### config.mk
export PLATFORM = ihp-sg13g2
export DESIGN_NAME = clb_cfg_loader
export DESIGN_NICKNAME = d
export VERILOG_FILES = /design/src/rtl/clb_cfg_pkg.sv /design/src/rtl/clb_cfg_shift.sv /design/src/rtl/clb_cfg_loader.sv
export SDC_FILE = /design/constraint.sdc
export NUM_CORES = 1
export LEC_CHECK = 0
export ABC_AREA = 0
export BUFFER_PORTS_ARGS = -buffer_cell sg13g2_buf_4
export CELL_PAD_IN_SITES_DETAIL_PLACEMENT = 0
export CELL_PAD_IN_SITES_GLOBAL_PLACEMENT = 2
export CORE_MARGIN = 20
export CORE_UTILIZATION = 30
export DETAILED_ROUTE_END_ITERATION = 8
export PLACE_DENSITY_LB_ADDON = 0.12
export RECOVER_POWER = 100
export SETUP_SLACK_MARGIN = 0.3
export SYNTH_ARGS = -nofsm -noshare
export SYNTH_HDL_FRONTEND = slang
export SYNTH_SLANG_ARGS = --single-unit
### constraint.sdc
create_clock -name K -period 2.2 [get_ports K]
set_clock_uncertainty 0.2 [all_clocks]
set_input_delay 0.44 -clock K [delete_from_list [all_inputs] [get_ports K]]
set_output_delay 0.44 -clock K [all_outputs]
set_load 0.05 [all_outputs]
### src/rtl/clb_cfg_pkg.sv
// Shared constants for the CLB column configuration loader: frame width,
// preamble, payload field layout, FSM states and the default clb39 frame.
package clb_cfg_pkg;

  localparam int CFG_W = 37;

  // Marks the start of every frame in the serial bitstream.
  localparam logic [3:0] PREAMBLE = 4'b0010;

  // Payload field layout (LSB position and width of each field).
  localparam int MUXSEL_W  = 2;
  localparam int MUX2_LSB  = 35;
  localparam int MUX3_LSB  = 33;
  localparam int MUX4_LSB  = 31;
  localparam int MUX5_LSB  = 29;
  localparam int MUX6_LSB  = 27;
  localparam int MEM_LSB   = 11;
  localparam int MEM_W     = 16;
  localparam int COMBO_LSB = 9;
  localparam int COMBO_W   = 2;
  localparam int O2M_LSB   = 3;
  localparam int O2M_W     = 6;
  localparam int DQMUX_LSB = 1;
  localparam int DQMUX_W   = 2;
  localparam int FLOP_BIT  = 0;

  typedef enum logic [2:0] {
    ST_IDLE,
    ST_HUNT,
    ST_LOAD,
    ST_PAR,
    ST_STOP,
    ST_FIN,
    ST_ERROR
  } state_e;

  // Power-on clb39 configuration.
  localparam logic [CFG_W-1:0] CLB_CFG_DEFAULT = {
    2'b10, 2'b10, 2'b10, 2'b00, 2'b00,  // mux2..mux6 selects
    16'h0116,                           // LUT contents
    2'b00,                              // comboption
    6'b000111,                          // o2m selects
    2'b00,                              // DQmux1, DQmux2
    1'b0                                // floporlatch
  };

endpackage

### src/rtl/clb_cfg_shift.sv
// Payload shift register for one configuration frame: collects W bits MSB
// first, counts them and keeps the running XOR for the parity check.
module clb_cfg_shift
  import clb_cfg_pkg::*;
#(
  parameter int W = CFG_W
) (
  input  logic         clk,
  input  logic         rst,
  input  logic         clr,
  input  logic         shift_en,
  input  logic         din,
  output logic [W-1:0] payload,
  output logic         full,
  output logic         parity
);

  localparam int CW = $clog2(W + 1);

  logic [CW-1:0] cnt;

  // Shift one bit in, count it and fold it into the parity.
  always_ff @(posedge clk) begin
    // NOTE: non-blocking assignments so every register updates from the
    // values present before the edge, independent of statement order.
    if (rst || clr) begin
      payload <= '0;
      cnt     <= '0;
      parity  <= 1'b0;
    end else if (shift_en) begin
      payload <= {payload[W-2:0], din};
      cnt     <= cnt + CW'(1);
      parity  <= parity ^ din;
    end
  end

  // High while the next shift completes the frame.
  assign full = (cnt == CW'(W - 1));

endmodule

### src/rtl/clb_cfg_loader.sv
// Serial configuration loader for a column of clb39 logic blocks. Hunts the
// preamble, loads a frame, checks parity and stop bit, then writes the frame
// to the addressed CLB. Repeats for NFRAMES frames per PROG sequence.
module clb_cfg_loader #(
  parameter int NFRAMES = 4,
  parameter int AW      = 2,
  parameter int CFG_W   = 37
) (
  input  logic             K,
  input  logic             RST,
  input  logic             PROG,
  input  logic             DIN,
  input  logic             DVAL,
  output logic [CFG_W-1:0] CFG_OUT,
  output logic [AW-1:0]    CFG_ADDR,
  output logic             CFG_WE,
  output logic             BUSY,
  output logic             DONE,
  output logic             ERR
);

  import clb_cfg_pkg::*;

  state_e           state, state_nxt;
  // Last three bits seen in HUNT; the live DIN completes the 4-bit window.
  logic [2:0]       window;
  logic [AW-1:0]    frame_cnt;
  logic [CFG_W-1:0] payload;
  logic             full, parity;
  logic [CFG_W-1:0] cfg_out;
  logic [AW-1:0]    cfg_addr;
  logic             cfg_we;

  logic sh_clr, sh_en, win_clr, win_shift, frame_clr, frame_inc, do_write;
  logic last_frame;

  assign last_frame = (frame_cnt == AW'(NFRAMES - 1));

  clb_cfg_shift #(.W(CFG_W)) u_shift (
    .clk      (K),
    .rst      (RST),
    .clr      (sh_clr),
    .shift_en (sh_en),
    .din      (DIN),
    .payload  (payload),
    .full     (full),
    .parity   (parity)
  );

  // State register.
  always_ff @(posedge K) begin
    if (RST) state <= ST_IDLE;
    else     state <= state_nxt;
  end

  // Next-state and datapath control; PROG restarts from any state.
  always_comb begin
    // NOTE: every output gets a default first, so no branch leaves one
    // unassigned and no latch is inferred.
    state_nxt = state;
    sh_clr    = 1'b0;
    sh_en     = 1'b0;
    win_clr   = 1'b0;
    win_shift = 1'b0;
    frame_clr = 1'b0;
    frame_inc = 1'b0;
    do_write  = 1'b0;
    if (PROG) begin
      state_nxt = ST_HUNT;
      win_clr   = 1'b1;
      frame_clr = 1'b1;
      sh_clr    = 1'b1;
    end else if (DVAL) begin
      case (state)
        ST_HUNT: begin
          if ({window, DIN} == PREAMBLE) begin
            state_nxt = ST_LOAD;
            sh_clr    = 1'b1;
            // Start the next frame's hunt from a clean window.
            win_clr   = 1'b1;
          end else begin
            win_shift = 1'b1;
          end
        end
        ST_LOAD: begin
          sh_en = 1'b1;
          if (full) state_nxt = ST_PAR;
        end
        ST_PAR: begin
          state_nxt = (parity ^ DIN) ? ST_ERROR : ST_STOP;
        end
        ST_STOP: begin
          if (!DIN) begin
            state_nxt = ST_ERROR;
          end else begin
            do_write = 1'b1;
            if (last_frame) begin
              state_nxt = ST_FIN;
            end else begin
              frame_inc = 1'b1;
              state_nxt = ST_HUNT;
            end
          end
        end
        default: ;  // IDLE, FIN and ERROR ignore DIN
      endcase
    end
  end

  // Preamble window, frame counter and the registered write port.
  always_ff @(posedge K) begin
    if (RST) begin
      window    <= '0;
      frame_cnt <= '0;
      cfg_out   <= '0;
      cfg_addr  <= '0;
      cfg_we    <= 1'b0;
    end else begin
      if (win_clr)        window <= '0;
      else if (win_shift) window <= {window[1:0], DIN};

      if (frame_clr)      frame_cnt <= '0;
      else if (frame_inc) frame_cnt <= frame_cnt + AW'(1);

      cfg_we <= do_write;
      if (do_write) begin
        cfg_out  <= payload;
        cfg_addr <= frame_cnt;
      end
    end
  end

  assign CFG_OUT  = cfg_out;
  assign CFG_ADDR = cfg_addr;
  assign CFG_WE   = cfg_we;
  assign BUSY     = (state == ST_HUNT) || (state == ST_LOAD) ||
                    (state == ST_PAR)  || (state == ST_STOP);
  assign DONE     = (state == ST_FIN);
  assign ERR      = (state == ST_ERROR);

endmodule
==> After elaboration in Yosys (flattened, before gate mapping) <==
Index checks and enable logic that the tools add are counted.
{ "word_totals": {"wordCells": 67, "inputBits": 5, "latch_bits": 0, "mem_bits_rw": 0, "memories": 0, "ff_bits": 92, "out_inout_bits": 43, "rom_bits": 0} }
{ "op_classes": {"eq_ne": 13, "shift": 0, "add_sub_neg": 2, "magnitude_cmp": 0, "n_mul": 0, "mux": 29, "bitwise_logic": 1, "n_reduce_logical": 12, "div": 0} }
{ "ops": {"columns": ["cell", "n"], "rows": [
  ["$mux 1", 23],
  ["$mux 3", 4],
  ["$pmux 3 s4", 1],
  ["$eq 3x3->1 const B", 3],
  ["$reduce_and 4->1", 2],
  ["$add 6x1->6 const B", 1],
  ["$eq 3x2->1 const B", 2],
  ["$eq 6x6->1 const B", 1],
  ["$ne 3x3->1 const B", 2],
  ["$reduce_or 2->1", 3],
  ["$reduce_bool 5->1", 1],
  ["$eq 4x2->1 const B", 1],
  ["$logic_or 1x1->1", 4],
  ["$ne 2x2->1 const B", 2],
  ["$reduce_bool 4->1", 1],
  ["$eq 3x1->1 const B", 1],
  ["$add 2x1->2 const B", 1],
  ["$eq 2x2->1 const B", 1],
  ["$mux 2", 1],
  ["$reduce_bool 2->1", 1],
  ["$xor 1x1->1", 1]
]} }

==> Longest topological paths before layout <==
Gate-level depths: netlist of run 1.
{ "logic_depth": {"word_depth": 6, "depth_mapped": 8, "mapped_depth_nobuf": 4} }

==> By module <==
Synthesis of run 1 repeated with hierarchy kept, for this count alone.
{ "hier_totals": {"cells_unflattened": 433, "hier_area_um2": 7504.3} }
{ "by_module_without_submodules": {"columns": ["mod", "seq_area_each_um2", "area_per_inst_um2", "instances", "cells_each"], "rows": [
  ["clb_cfg_loader", 2351.5, 4033.3, 1, 238],
  ["clb_cfg_shift", 2155.5, 3470.9, 1, 195]
]} }

==> Worst setup path before layout of run 1 <==
Ideal clock, no wire load.
{ "synth_timing": {"path_type": "input to register", "startpoint": "input port DIN", "endpoint": "register u_shift.payload[0]", "slack_ns": 0.780, "n_path_buf": 3, "t_arrival_ns": 1.096, "path_stages": 6, "setup_ns": 0.124, "cell_sequence": "buf_1 -> or3_1 -> o21ai_1 -> buf_4 -> buf_8 -> a21oi_1"} }
{ "synth_between": {"elab_chain_cells": 6} }
{ "synth_lines": {"columns": ["element", "line_no", "text"], "rows": [
  ["start, declared", "clb_cfg_loader.sv:12", "input logic DIN,"],
  ["$eq 4x2->1", "clb_cfg_loader.sv:76", "if ({window, DIN} == PREAMBLE) begin"],
  ["$mux 1", "clb_cfg_loader.sv:76", null],
  ["$mux 1", "clb_cfg_loader.sv:74", "case (state)"],
  ["$mux 1", "clb_cfg_loader.sv:73", "end else if (DVAL) begin"],
  ["$mux 1", "clb_cfg_loader.sv:68", "if (PROG) begin"],
  ["$logic_or 1x1->1", "clb_cfg_shift.sv:26", "if (rst || clr) begin"],
  ["end signal, assigned", "clb_cfg_shift.sv:31", "payload <= {payload[W-2:0], din};"],
  ["end, declared", "clb_cfg_shift.sv:13", "output logic [W-1:0] payload,"]
]} }
Several ways; a longest one is shown, not always the timed one.
A chain may end at the register's enable or synchronous reset.

==> Worst setup path after layout of run 1 <==
{ "layout_timing": {"startpoint": "register state[1]", "endpoint": "output port DONE"} }
{ "layout_between": {"elab_chain_cells": 1} }
{ "layout_lines": {"columns": ["element", "line_no", "text"], "rows": [
  ["start, declared", "clb_cfg_loader.sv:24", "state_e state, state_nxt;"],
  ["start signal, assigned", "clb_cfg_loader.sv:53", "else state <= state_nxt;"],
  ["$eq 3x3->1", "clb_cfg_loader.sv:138", "assign DONE = (state == ST_FIN);"],
  ["end, declared", "clb_cfg_loader.sv:18", "output logic DONE,"]
]} }
Every way passes these cells.

==> metrics.yaml, run 1 <==
grt:
  grt_pass1_vias: 3369
  grt_max_degree: 17
  grt.total_usage_pct: 4.86
  antenna_found_initial: 0
  grt-ovfl-total: 0
  grt_first_pass_wirelength_um: 21800
critical_path:
  cpLargestDelayFamily: "buffers and inverters"
  timing.rr.start: "state[1]"
  endpoint_kind: "output pin"
  cpMostUsedCell: "buf_1"
  worstPathRequired_ps: 1560
  path_buf_inv: 2
  worstPathCellList: "buf_1 > nor2b_1 > and2_1 > buf_1"
  crit_type: "register to output pin"
  critPathMaxFanout: 7
  worstPathArrival_ps: 1220
  crit_start: "state[1]"
  cpPeakStageDelay_ps: 230
  cp_slowest_cell: "dfrbpq_1"
  start_kind: "register"
routing:
  detail-route-antenna-nets: 0
  drc_errors: 0
  first_pass_iters: 4
  routed_via_density: 5.20
  via_count: 3172
  drt-wirelength-per-cell_um: 22.4
  drt_iter0_drc: 85
  routed_wl_um: 13700
clock_tree:
  post_cts_resized: 0
  cts.clk_slew.worst_paths_ps: 30
  cts_made_buffers: 17
  h-tree-depth: 4
  cts_tree: "built"
  post-cts-setup-buffer-count: 0
  clockBufferDepth: 2
  clockRootBuffer: "buf_8"
  clock-sinks: 92
  cts_hold_buf: 0
  clk_latency_ps: 300
power:
  pwr_density_cell_nw_per_um2: 426
  seqPwrFrac_pct: 57.4
  p_sw_share_pct: 14.6
  ir_drop_mv: 3.68
  power.clock.fraction_pct: 40.9
  power_switching_uw: 575
  power_frac_comb_pct: 1.6
  p_int_uw: 3370
  leakage_uw: 0.988
floorplan:
  die_h_um: 200
  row_count: 41
  dieArea_um2: 40000
  io_pins: 48
  die_w_um: 200
  initial_utilization_pct: 31.1
  tapcell.inserted: 0
  core-area_um2: 24700
logic_synthesis:
  ys_ff_latch: 92
  synth_area_um2: 7680
  synth_area_per_cell_um2: 17.5
  synthCells: 439
  yosysWarnings: 1
  yosysSeqAreaShare_pct: 58.7
  synth.distinct_cells: 33
cells_and_area:
  final_cell_mix: "nand2_1 (160), dfrbpq_1 (92), tiehi (92)"
  area_delta_synth_final_pct: 20.8
  nets: 613
  drive_gt1_share_pct: 4.75
  layout_commonest_cell: "nand2_1"
  antenna_cells: 0
  fin_area_um2: 9280
run:
  maxCapViolations: 0
timing:
  setup_tns_ps: 0
  rsz0062_at_grt: "false"
  slew_headroom_pct: 84.7
  fin_crit_ps: 1860
  post-route-period-util_pct: 84.3
  drv_fanout: 1
  hold_violations: 0
  setup_ws_ps: 344
  tightest_slew_ps: 383
  whs_ps: 92.1
  setup_viol_count_final: 0
  fmax_mhz: 539
  slew_violations: 0
placement:
  dp_hpwl_um: 10300
  place_ws_ps: 366
  place_area_um2: 8860
  port_buffers: 47
  place.gp.congestion: 0.483
hold_path:
  hp-class: "register to register"
  hold_path_startpoint: "CFG_OUT[24]"
outcome:
  status: "finished, violations left"
  violations: "fanout limit"
final cells by class:
type / count / area (µm²)
flip-flops and latches: 92 / 4510
repair buffers: 93 / 711
inverters: 3 / 18.1
clock buffers: 17 / 749
fillers: 1634 / 15400
multi-input cells: 309 / 2600
tie cells: 92 / 668
clock inverters: 4 / 21.8
state kept, by name, indices dropped and copies added (netlist names):
register,cells
CFG_ADDR,2
CFG_OUT,37
CFG_WE,1
frame_cnt,2
state,3
u_shift.cnt,6
u_shift.parity,1
u_shift.payload,37
window,3
cells in the mapped netlist:
| cell | instances | share of area, % |
|---|---|---|
| a21o_1 | 1 | 0.17 |
| a21oi_1 | 83 | 9.8 |
| a21oi_2 | 1 | 0.19 |
| a221oi_1 | 1 | 0.19 |
| a22oi_1 | 1 | 0.14 |
| and2_1 | 5 | 0.59 |
| and3_1 | 1 | 0.17 |
| and4_1 | 2 | 0.38 |
| buf_1 | 10 | 0.95 |
| buf_2 | 6 | 0.71 |
| buf_4 | 3 | 0.57 |
| buf_8 | 15 | 4.6 |
| dfrbpq_1 | 92 | 59 |
| inv_1 | 2 | 0.14 |
| inv_2 | 1 | 0.095 |
| nand2_1 | 158 | 15 |
| nand2_2 | 2 | 0.28 |
| nand2b_1 | 5 | 0.59 |
| nand3_1 | 4 | 0.47 |
| nand4_1 | 6 | 0.85 |
| nor2_1 | 10 | 0.95 |
| nor2_2 | 1 | 0.14 |
| nor2b_1 | 4 | 0.47 |
| nor2b_2 | 2 | 0.33 |
| nor3_2 | 1 | 0.21 |
| nor4_1 | 2 | 0.28 |
| nor4_2 | 1 | 0.28 |
| o21ai_1 | 5 | 0.59 |
| or2_1 | 4 | 0.47 |
| or3_1 | 2 | 0.33 |
| tiehi | 1 | 0.095 |
| xnor2_1 | 3 | 0.57 |
| xor2_1 | 4 | 0.76 |
layer usage:
metal,track usage (%),vias up,routed length [µm]
Metal1,-,1764,-
Metal2,12.3,1390,7650
Metal3,7.67,18,5900
Metal4,0,0,104
Metal5,0,-,0
worst paths after layout:
path	slack, ps	end	depth (start not counted)
setup / recovery	340	DONE	4
hold / removal	90	CFG_OUT[24]	2
setup reg to reg	460	u_shift.payload[4]	7
hold reg to reg	90	CFG_OUT[24]	2
kinds of logic after synthesis:
| family | after synthesis | synth area share, % |
|---|---|---|
| simple gates | 210 | 21.7 |
| other cells | 1 | 0.0945 |
| xor+xnor | 7 | 1.32 |
| flops | 92 | 58.7 |
| compound gates | 92 | 11.1 |
| buf+inv | 37 | 7.07 |
tightest hold or removal path, stage by stage (launching register included):
cell and delay, ps:
dfrbpq_1 170, nand2_1 30, a21oi_1 50
power by group through the flow:
stage	clock, µW	sequential [µW]	combinational, µW
after global routing	1720	2270	74.6
final	1620	2270	64.2
after floorplan	0	2290	54.9
after detailed placement	0	2290	65.4
after CTS	1660	2270	65.5
after global placement	0	2290	65.4
through the flow:
stage          cells  util (%)  total power [µW]
2_1_floorplan    530         -              2340
3_3_place_gp     589      35.9              2350
3_5_place_dp     589      35.9              2350
4_1_cts          610      39.0              3990
5_1_grt          610      37.6              4060
6_report         610      37.6              3950
(Power assumes the default switching activity.)
==> run 2, diff against run 1 <==
==> constraint.sdc (replaced) <==
create_clock -name K -period 1.9 [get_ports K]
set_clock_uncertainty 0.2 [all_clocks]
set_input_delay 0.38 -clock K [delete_from_list [all_inputs] [get_ports K]]
set_output_delay 0.38 -clock K [all_outputs]
set_load 0.05 [all_outputs]
==> metrics.yaml, run 2 (synthesis results as in run 1) <==
outcome:
  status: "finished, violations left"
  violations: "fanout limit"
critical_path:
  crit_path_end: "DONE"
  endpoint_kind: "output pin"
  crit_type: "register to output pin"
  worstPathRequired_ps: 1320  # -240 ps
  rr_endpoint: "CFG_OUT[18]"
  worstPathArrival_ps: 1090  # -130 ps
  start_kind: "register"
  rrSetupSlack_ps: 280  # -180 ps
  timing.rr.start: "state[0]"
  critPathMaxFanout: 7  # unchanged
  r2r.worst_path.cells: 6  # -1
  crit_start: "state[0]"
routing:
  routed_wl_um: 13300  # -2.7%
  first_pass_iters: 6  # +2
  via_count: 3149  # -0.73%
  routed_via_density: 5.11  # -1.7%
  drc_errors: 0  # unchanged
  drt-wirelength-per-cell_um: 21.6  # -3.7%
  detail-route-antenna-nets: 0  # unchanged
  drt_iter0_drc: 137  # +61%
timing:
  fin_crit_ps: 1670
  fmax_mhz: 597
  rsz0062_at_grt: "true"
  hold_violations: 0  # unchanged
  post-route-period-util_pct: 88.1
  setup_viol_count_final: 0  # unchanged
  tightest_slew_ps: 283  # -99.8 ps
  whs_ps: 46.4  # -45.7 ps
  setup_tns_ps: 0  # unchanged
  drv_fanout: 1  # unchanged
  slew_headroom_pct: 88.7  # +4.0 points
  slew_violations: 0  # unchanged
grt:
  antenna_found_initial: 0  # unchanged
  grt.total_usage_pct: 4.75  # -0.12 points
  grt_first_pass_wirelength_um: 21500  # -1.3%
  grt-ovfl-total: 0  # unchanged
  grt_pass1_vias: 3409  # +1.2%
  grt_max_degree: 17  # unchanged
placement:
  dp_hpwl_um: 10200  # -0.51%
  place_area_um2: 8880  # +0.20%
  place.gp.congestion: 0.482  # -0.10%
  port_buffers: 47  # unchanged
clock_tree:
  cts.clk_slew.worst_paths_ps: 30  # about the same
  clock-sinks: 92  # unchanged
  clk_latency_ps: 300  # about the same
  cts_made_buffers: 17  # unchanged
  cts_hold_buf: 0  # unchanged
  clockBufferDepth: 2  # unchanged
  clockRootBuffer: "buf_8"
  cts_tree: "built"
  h-tree-depth: 4  # unchanged
cells_and_area:
  layout_commonest_cell: "nand2_1"
  drive_gt1_share_pct: 4.22  # -0.53 points
  final_cell_mix: "nand2_1 (159), dfrbpq_1 (92), tiehi (92), buf_1 (92), a21oi_1 (84)"
  area_delta_synth_final_pct: 21.4
  nets: 619  # +0.98%
  fin_area_um2: 9320  # +0.51%
  antenna_cells: 0  # unchanged
power:
  leakage_uw: 0.990  # +0.19%
  pwr_density_cell_nw_per_um2: 489  # +15%
  ir_drop_mv: 7.78  # +110%
  p_total_uw: 4560  # +15%
run:
  maxCapViolations: 0  # unchanged
floorplan:
  die_h_um: 200  # unchanged
  tapcell.inserted: 0  # unchanged
  initial_utilization_pct: 31.1  # unchanged
  io_pins: 48  # unchanged
  dieArea_um2: 40000  # unchanged
  core-area_um2: 24700  # unchanged
  die_w_um: 200  # unchanged
  row_count: 41  # unchanged
hold_path:
  hp-class: "input port to register"
## run 2: area by class of cell
cell class | instances | area, µm²
Fill cell | 1615 | 15400
Clock inverter | 4 | 21.8
Clock buffer | 17 | 749
Multi-Input combinational cell | 309 | 2590
Sequential cell | 92 | 4510
Timing Repair Buffer | 99 | 773
Inverter | 3 | 16.3
Tie cell | 92 | 668
## run 2: metal layers
layer   global-route usage [%]  up-vias  routed length, µm
Metal1                       -     1774                  -
Metal2                    11.9     1367               7490
Metal3                    7.57        8               5760
Metal4                       0        0                 37
Metal5                       0        -                  0
## run 2: worst min path at each step
stage                   startpoint                   to  cells after the start
6_report                       RST          CFG_OUT[13]                      2
5_1_grt                        RST          CFG_OUT[13]                      2
4_1_cts                        RST          CFG_OUT[13]                      2
3_5_place_dp           CFG_OUT[25]          CFG_OUT[25]                      2
3_3_place_gp           CFG_OUT[25]          CFG_OUT[25]                      2
2_1_floorplan  u_shift.payload[36]  u_shift.payload[36]                      2
## run 2: timing repair
| item | 4_1_cts | 5_1_grt |
|---|---|---|
| setup buffers | 0 | 1 |
| endpoints found under the setup margin | 2 | 4 |
| gates resized for setup | 2 | 1 |
## run 2: report_power, final
part	total [µW]	internal [µW]	switching (µW)
logic	75.3	17.1	58.1
clock network	1860	1270	592
registers	2630	2620	2.01
## run 2: critical path, cell delays in order, from the launching register on
cell and delay (ps):
dfrbpq_1 250, nor2b_1 210, and2_1 130, buf_1 200
## run 2: metrics by stage
step	setup slack, ps	instances	utilization, %
3_5_place_dp	217	594	35.9
5_1_grt	144	616	37.7
4_1_cts	301	615	39.1
3_3_place_gp	248	594	35.9
2_1_floorplan	540	530	-
6_report	226	616	37.7
==> run 3, diff against run 2 <==
==> constraint.sdc (replaced) <==
create_clock -name K -period 1.9 [get_ports K]
set_clock_uncertainty 0.2 [all_clocks]
set_input_delay 0.38 -clock K [delete_from_list [all_inputs] [get_ports K]]
set_output_delay 0.38 -clock K [all_outputs]
set_load 0.005 [all_outputs]
==> metrics.yaml, run 3 (synthesis results as in run 1) <==
timing:
  hold_violations: 0  # unchanged
  setup_ws_ps: 262  # +36.7 ps
  drv_fanout: 1  # unchanged
  setup_viol_count_final: 0  # unchanged
  slew_violations: 0  # unchanged
  tightest_slew_ps: 262  # -21.5 ps
  slew_headroom_pct: 89.6  # +0.86 points
  fin_crit_ps: 1640  # -36.7 ps
  post-route-period-util_pct: 86.2  # -1.9 points
  setup_tns_ps: 0  # unchanged
  rsz0062_at_grt: "true"
  fmax_mhz: 611  # +2.2%
power:
  pwr_density_cell_nw_per_um2: 473  # -3.4%
  leakage_uw: 0.974  # -1.6%
  ir_drop_mv: 3.71  # -52%
floorplan:
  die_h_um: 200  # unchanged
  core-area_um2: 24700  # unchanged
  initial_utilization_pct: 31.1  # unchanged
  tapcell.inserted: 0  # unchanged
  io_pins: 48  # unchanged
  dieArea_um2: 40000  # unchanged
  die_w_um: 200  # unchanged
  row_count: 41  # unchanged
critical_path:
  worstPathCellList: "buf_1 > nor2b_1 > and2_1 > dlygate4sd2_1"
  start_kind: "register"
  cpLargestDelayFamily: "buffers and inverters"
  worstPathArrival_ps: 1060  # -30 ps
  crit_type: "register to output pin"
  endpoint_kind: "output pin"
  critPathMaxFanout: 6  # -1
  worstPathRequired_ps: 1320  # about the same
  cpPeakStageDelay_ps: 230  # -20 ps
  path_buf_inv: 2  # +1
  cp_slowest_cell: "dfrbpq_1"
clock_tree:
  post_cts_resized: 1  # -1
  post-cts-setup-buffer-count: 0  # unchanged
  cts.clk_slew.worst_paths_ps: 30  # about the same
  clk_latency_ps: 300  # about the same
  clockBufferDepth: 2  # unchanged
  h-tree-depth: 4  # unchanged
  cts_hold_buf: 0  # unchanged
  clockRootBuffer: "buf_8"
  clock-sinks: 92  # unchanged
  cts_made_buffers: 17  # unchanged
  cts_tree: "built"
routing:
  via_count: 3139  # -0.32%
  wl_metal2_um: 7570  # +1.1%
  dr_wl_metal3_um: 5750  # -0.10%
  drt-wirelength-per-cell_um: 21.8  # +0.90%
  dr_wl_metal4_um: 36  # -2.7%
  routed_wl_um: 13400  # +0.57%
  drc_errors: 0  # unchanged
  routed_via_density: 5.11  # about the same
  first_pass_iters: 4  # -2
  drt_iter0_drc: 118  # -14%
  detail-route-antenna-nets: 0  # unchanged
outcome:
  status: "finished, violations left"
  violations: "fanout limit"
cells_and_area:
  antenna_cells: 0  # unchanged
  fillCellCount: 1588  # -1.7%
  drive_gt1_share_pct: 6.03  # +1.8 points
  ff_latch_area_um2: 4510  # about the same
  nets: 617  # -0.32%
  layout_commonest_cell: "nand2_1"
  multi_input_area_um2: 2600  # +0.63%
  area_delta_synth_final_pct: 25.6
  final_cell_mix: "nand2_1 (159), tiehi (92), dfrbpq_1 (91)"
  utilization_pct: 39.0  # +1.3 points
placement:
  place_ws_ps: 240  # +22.9 ps
  port_buffers: 47  # unchanged
  place.gp.congestion: 0.482  # about the same
  dp_hpwl_um: 10200  # unchanged
run:
  maxCapViolations: 0  # unchanged
grt:
  grt.total_usage_pct: 4.74  # -0.0074 points
  grt_max_degree: 17  # unchanged
  antenna_found_initial: 0  # unchanged
  grt-ovfl-total: 0  # unchanged
  grt_first_pass_wirelength_um: 21400  # -0.37%
  grt_pass1_vias: 3361  # -1.4%
hold_path:
  hp-class: "input port to register"
==> run 3: worst paths after layout <==
| path | slack, ps | cells past startpoint | end | start |
|---|---|---|---|---|
| max | 260 | 4 | ERR | state[0] |
| min | 50 | 2 | CFG_OUT[17] | RST |
| max reg2reg | 300 | 7 | u_shift.parity | state[1] |
| min reg2reg | 90 | 2 | CFG_OUT[27] | CFG_OUT[27] |
==> run 3: cell type report <==
type	instances	area share, %
clock buffers	17	7.77
clock inverters	4	0.226
inverters	3	0.188
multi-input cells	309	27.0
flip-flops and latches	92	46.8
tie cells	92	6.92
repair buffers	97	11.1
==> run 3: power breakdown <==
group	switching, µW	total (µW)	internal [µW]
Combinational	55.4	73.0	17.6
Sequential	1.91	2630	2620
Clock	592	1860	1270
==> run 3: routing by layer <==
layer,vias up,GRT usage [%],share of wire [%]
Metal1,1771,-,-
Metal2,1361,11.9,57
Metal3,7,7.54,43
Metal4,0,0,0.27
Metal5,-,0,0
==> run 3: worst register-to-register path, delay by kind of cell, from the launching register on <==
kind | cells | stage delay [ps]
buffers and inverters | 3 | 510
AOI/OAI and AO/OA | 1 | 170
and+or+nand+nor | 3 | 390
DFF | 1 | 210
==> run 3: stage by stage <==
| stage | hold WS [ps] | cell area (µm²) | cells | total power [µW] |
|---|---|---|---|---|
| after floorplan | 73.1 | 8340 | 530 | 2710 |
| after global placement | 88.4 | 8890 | 593 | 2720 |
| after detailed placement | 91.0 | 8890 | 593 | 2720 |
| after CTS | 43.3 | 9660 | 614 | 4610 |
| after global routing | 39.3 | 9640 | 614 | 4690 |
| final | 52.8 | 9640 | 614 | 4560 |
